### src/rtl/my_fsm.sv
// Moore detector for the serial pattern 1-1-0-1 (first bit first), overlapping matches allowed.
// The detect flag comes straight from a register, so it cannot glitch on changes of the data input.
module my_fsm (
  input  logic clock,
  input  logic reset,
  input  logic in,
  output logic out
);

  typedef enum logic [2:0] {
    IDLE  = 3'd0,
    S1    = 3'd1,
    S11   = 3'd2,
    S110  = 3'd3,
    S1101 = 3'd4
  } state_t;

  state_t r_state;
  state_t w_next;
  logic   r_out;

  // Next-state decode; encodings 5-7 fall back to IDLE.
  always_comb begin
    w_next = IDLE;
    case (r_state)
      IDLE:    w_next = in ? S1    : IDLE;
      S1:      w_next = in ? S11   : IDLE;
      S11:     w_next = in ? S11   : S110;
      S110:    w_next = in ? S1101 : IDLE;
      S1101:   w_next = in ? S11   : IDLE;
      default: w_next = IDLE;
    endcase
  end

  // NOTE: state and flag use <= so every register samples pre-edge values; the
  // flag is loaded from the next state, so it is high exactly while the state is S1101.
  always_ff @(posedge clock or negedge reset) begin
    if (!reset) begin
      r_state <= IDLE;
      r_out   <= 1'b0;
    end else begin
      r_state <= w_next;
      r_out   <= (w_next == S1101);
    end
  end

  assign out = r_out;

endmodule

### config.mk
export PLATFORM = asap7
export DESIGN_NAME = my_fsm
export DESIGN_NICKNAME = d
export VERILOG_FILES = /design/src/rtl/my_fsm.sv
export SDC_FILE = /design/constraint.sdc
export NUM_CORES = 1
export LEC_CHECK = 0
export ABC_AREA = 1
export BUFFER_PORTS_ARGS = -buffer_cell BUFx2_ASAP7_75t_R
export CORE_AREA = 1.2 1.2 5.3 5.5
export CORNER = WC
export CTS_BUF_LIST = BUFx4_ASAP7_75t_R
export DETAILED_ROUTE_END_ITERATION = 10
export DIE_AREA = 0 0 6.5 6.7
export SETUP_SLACK_MARGIN = 2.0
export SLEW_MARGIN = 20
export SYNTH_ARGS = -nofsm -noshare
export SYNTH_HDL_FRONTEND = slang
export SYNTH_SLANG_ARGS = --single-unit
### constraint.sdc
# times in ps, capacitances in fF
create_clock -name clock -period 415 [get_ports clock]
set_input_delay 0 -clock clock [delete_from_list [all_inputs] [get_ports clock]]
set_output_delay 0 -clock clock [all_outputs]
set_load 5 [all_outputs]
Word level (Yosys, flattened, before mapping). Cells that the tools add are included.

Equal/unequal tests: 5. Mux-type cells: 5. Reductions and logical operators: 2.

Operators by type and width (count): $pmux 3 s4 (1); $eq 3x2->1 const B (2); $eq 3x3->1 const B (2); $eq 3x1->1 const B (1); $logic_not 3->1 (1); $mux 3 (1); $mux 1 (2); $mux 2 (1); $reduce_or 2->1 (1).

Flip-flop bits (word level): 4. Output and inout port bits: 1.

Logic depth before layout (Yosys ltp).
Depth in word-level cells: 4. Mapped depth: 4. Mapped depth without buffers: 3.

Least setup slack after synthesis. OpenSTA, ideal clock, no wires.

Path kind: reg-to-reg. From: register r_state[0]. To: register r_out, in the netlist out. Library setup time: 36.0 ps. Data arrival time: 178.5 ps. Required time: 379.0 ps. Path slack: 200.5 ps. Cell stages (with the launch flop): 4. Clock period less this slack: 214.5 ps. Cell sequence: DFFASRHQNx1 -> BUFx6f -> INVx2 -> AND4x2.

Longest elaborated chain between the ends: 4. Elaborated cells on any way between the ends: 8.

Ends and longest elaborated chain: start: declaration (RTL line 18) `state_t r_state;`; start signal: assignment (RTL line 42) `r_state <= w_next;`; $eq 3x3->1 or $eq 3x1->1 (tied branches) (RTL line 25) `case (r_state)`; $reduce_or 2->1 (no line); $pmux 3 s4 * (RTL line 25); net w_next[2] (RTL line 19) `state_t w_next;`; $eq 3x3->1 * (RTL line 43) `r_out <= (w_next == S1101);`; end signal: assignment (RTL line 43); end: declaration (RTL line 20) `logic r_out;`.

The timed path passes the listed nets; every way through them passes the cells marked *.

Final worst setup path.
From: register r_out, in the netlist out. To: output out.

RTL lines: end: declaration (RTL line 7) `output logic out`.

No word-level cell between the ends.

==> results.txt <==
IO buf count: 3
Nets: 36
Die Height: 6.70 µm
Pins Over Slew Limit: 0
Worst path max stage delay: 128 ps
CP max-delay cell: DFFASRHQNx1
Max-cap violations: 0
DR vias/cell: 3.13
Chip Width: 6.50 µm
Avg WL per Cell: 0.597 µm
Die area: 43.6 µm²
CTS max path bufs: 2
Leak: 0.0373 µW
1st-pass router iterations: 1
Crit. Startpoint: out$_DFF_PN0_
Grt total ovfl: 0
Clock transition at path regs: 15 ps
CTS resizes: 0
Synth top area share: 41.7%
Critical path's top delay family: flip-flops
Hold WS: 5.54 ps
Worst hold start: in
PD cells: 9260 nW/µm²
Tot GR Track Use: 1.37%
Ports: 4
Synth Instances: 19
Flops & latches, synth: 3
Critical Path RT: 415 ps
CTS sink count: 3
Mean post-synth cell area: 0.143 µm²
Multi-input gate area: 1.11 µm²
Deepest level of the CTS H-tree: 1
Antenna cells: 0
WS Path Type: reg2out
Crit path capture type: primary output
Yosys top cell by area: DFFASRHQNx1
Initial Util: 16.6%
Unique masters post-synth: 12
Worst setup SP type: register
Final Hold Viols: 0
Final setup vio count: 0
Vias: 194
CP arrival: 262 ps
Routed WL: 37 µm
DP Wirelength: 30 µm
CTS Root Cell: BUFx4
Synthesis-to-finish area growth: 63.7%
Status: finished clean
FP Rows: 15
Post-synthesis sequential area ratio: 41.7%
Worst-Margin Slew: 105 ps
First-pass GRT wire length: 67 µm
CP Max Fanout: 6
Synth Warn #: 1
Finished Core Util: 27.2%
Post-DRT Antenna Nets: 0
Placed Area: 3.62 µm²
CTS tree: done
Unrepaired setup endpoints after global routing: false
CTS Buf Count: 3
Largest net degree at the start of global routing: 7
Cell area after layout: 4.46 µm²
Worst r2r src: out$_DFF_PN0_
Min cycle time layout: 262 ps
Cell Area, Synth: 2.73 µm²
Pre-CTS setup slack: 172 ps
Core Footprint: 16.4 µm²
Period utilization: 63.2%
Relative slew slack: 67.2%
Worst-skew pair later-pin latency: 62 ps
Post-route setup slack: 153 ps
Achievable clock frequency: 3810 MHz
Hold Crit Class: in2reg
Share of cells above drive strength 1: 53.1%
FILL cells: 86
DRC Markers: 0
Skew final: 1.17 ps
Flip-flop and latch area: 1.14 µm²
Gpl congestion: 0.446
Final setup TNS: 0 ps
Synth top area cells: DFFASRHQNx1 (42%), NAND3x1 (12%), BUFx6f (11%), AND2x2 (6.4%), NAND2x1 (6.4%)
Vias in the first global route: 196
Cells along the critical path: INVx1, BUFx2
Initial DRC Count: 0
Crit path buf inv count: 2
Maximum vdd drop: 1.21 mV
synthesized netlist by cell type:
| master | count |
|---|---|
| NAND3x1 | 2 |
| NAND2x1 | 2 |
| AND4x2 | 1 |
| INVx2 | 1 |
| AND2x2 | 2 |
| AOI21x1 | 1 |
| INVx1 | 2 |
| NOR2x1 | 1 |
| OAI21x1 | 1 |
| BUFx6f | 2 |
| DFFASRHQNx1 | 3 |
| TIEHIx1 | 1 |
final cells by class:
class / count / share of cell area (%)
Clock buffer: 4 / 9.15
Inverter: 3 / 3.27
Multi-Input combinational cell: 10 / 24.8
Sequential cell: 3 / 25.5
Tap cell: 30 / 19.6
Tie cell: 3 / 2.94
Timing Repair Buffer: 9 / 14.7
worst min-delay path: cells and delay by family:
kind	cells	cell delay [ps]
buf+inv	2	47
simple gates	1	30
compound gates	1	11
routing by layer:
metal | global-route usage (%) | vias to the layer above | routed length, µm
M1 | - | 79 | -
M2 | 2.40 | 101 | 13
M6 | 0 | 0 | 0
M7 | 0 | - | 0
M5 | 1.44 | 0 | 3
M4 | 0.873 | 6 | 2
M3 | 2.21 | 8 | 17
worst paths after layout:
check	endpoint	slack (ps)	cells after the start
max	out	153	2
min	r_state[0]$_DFF_PN0_	6	4
max reg2reg	r_state[1]$_DFF_PN0_	176	3
min reg2reg	out$_DFF_PN0_	108	2
max in group asynchronous	r_state[0]$_DFF_PN0_	381	5
min in group asynchronous	r_state[1]$_DFF_PN0_	17	5
cell usage in the layout, fill, tap and decap left out:
cell         synthesis  final
NAND3x1              2      2
INVx1                2      2
AOI21x1              1      1
DFFASRHQNx1          3      3
BUFx2                0      9
NOR2x1               1      1
AND4x2               1      1
TIEHIx1              1      3
AND2x2               2      2
NAND2x1              2      2
BUFx4                0      4
OAI21x1              1      1
INVx2                1      1
report_power, final:
| part | leakage, µW | total (µW) | switching [µW] | internal, µW |
|---|---|---|---|---|
| sequential | 0.00640 | 13.1 | 3.71 | 9.34 |
| combinational | 0.0243 | 11.7 | 6.01 | 5.62 |
| clock | 0.00660 | 16.6 | 3.23 | 13.4 |
| total | 0.0373 | 41.3 | 12.9 | 28.3 |
metrics by stage:
step | instances | power [µW]
finish | 62 | 41.3
global route | 62 | 43.2
CTS | 62 | 41.8
detailed placement | 52 | 24.3
global placement | 52 | 24.3
floorplan | 21 | 26.1
state kept, by name, summed over array words and instances, names as in the netlist:
register	cells
out	1
r_state	2
kinds of logic (layout without fill, tap and decap cells):
kind of cell | count (synthesis) | in the layout | share of synthesized area [%]
compound gates | 2 | 2 | 8.56
simple gates | 8 | 8 | 32.1
buf+inv | 5 | 16 | 16.0
flops | 3 | 3 | 41.7
other cells | 1 | 3 | 1.60
timing repair:
action	4_1_cts	5_1_grt
setup buffers	0	0
endpoints found under the hold margin	5	0
hold buffers	6	0
Power figures use the tool's default switching activity.
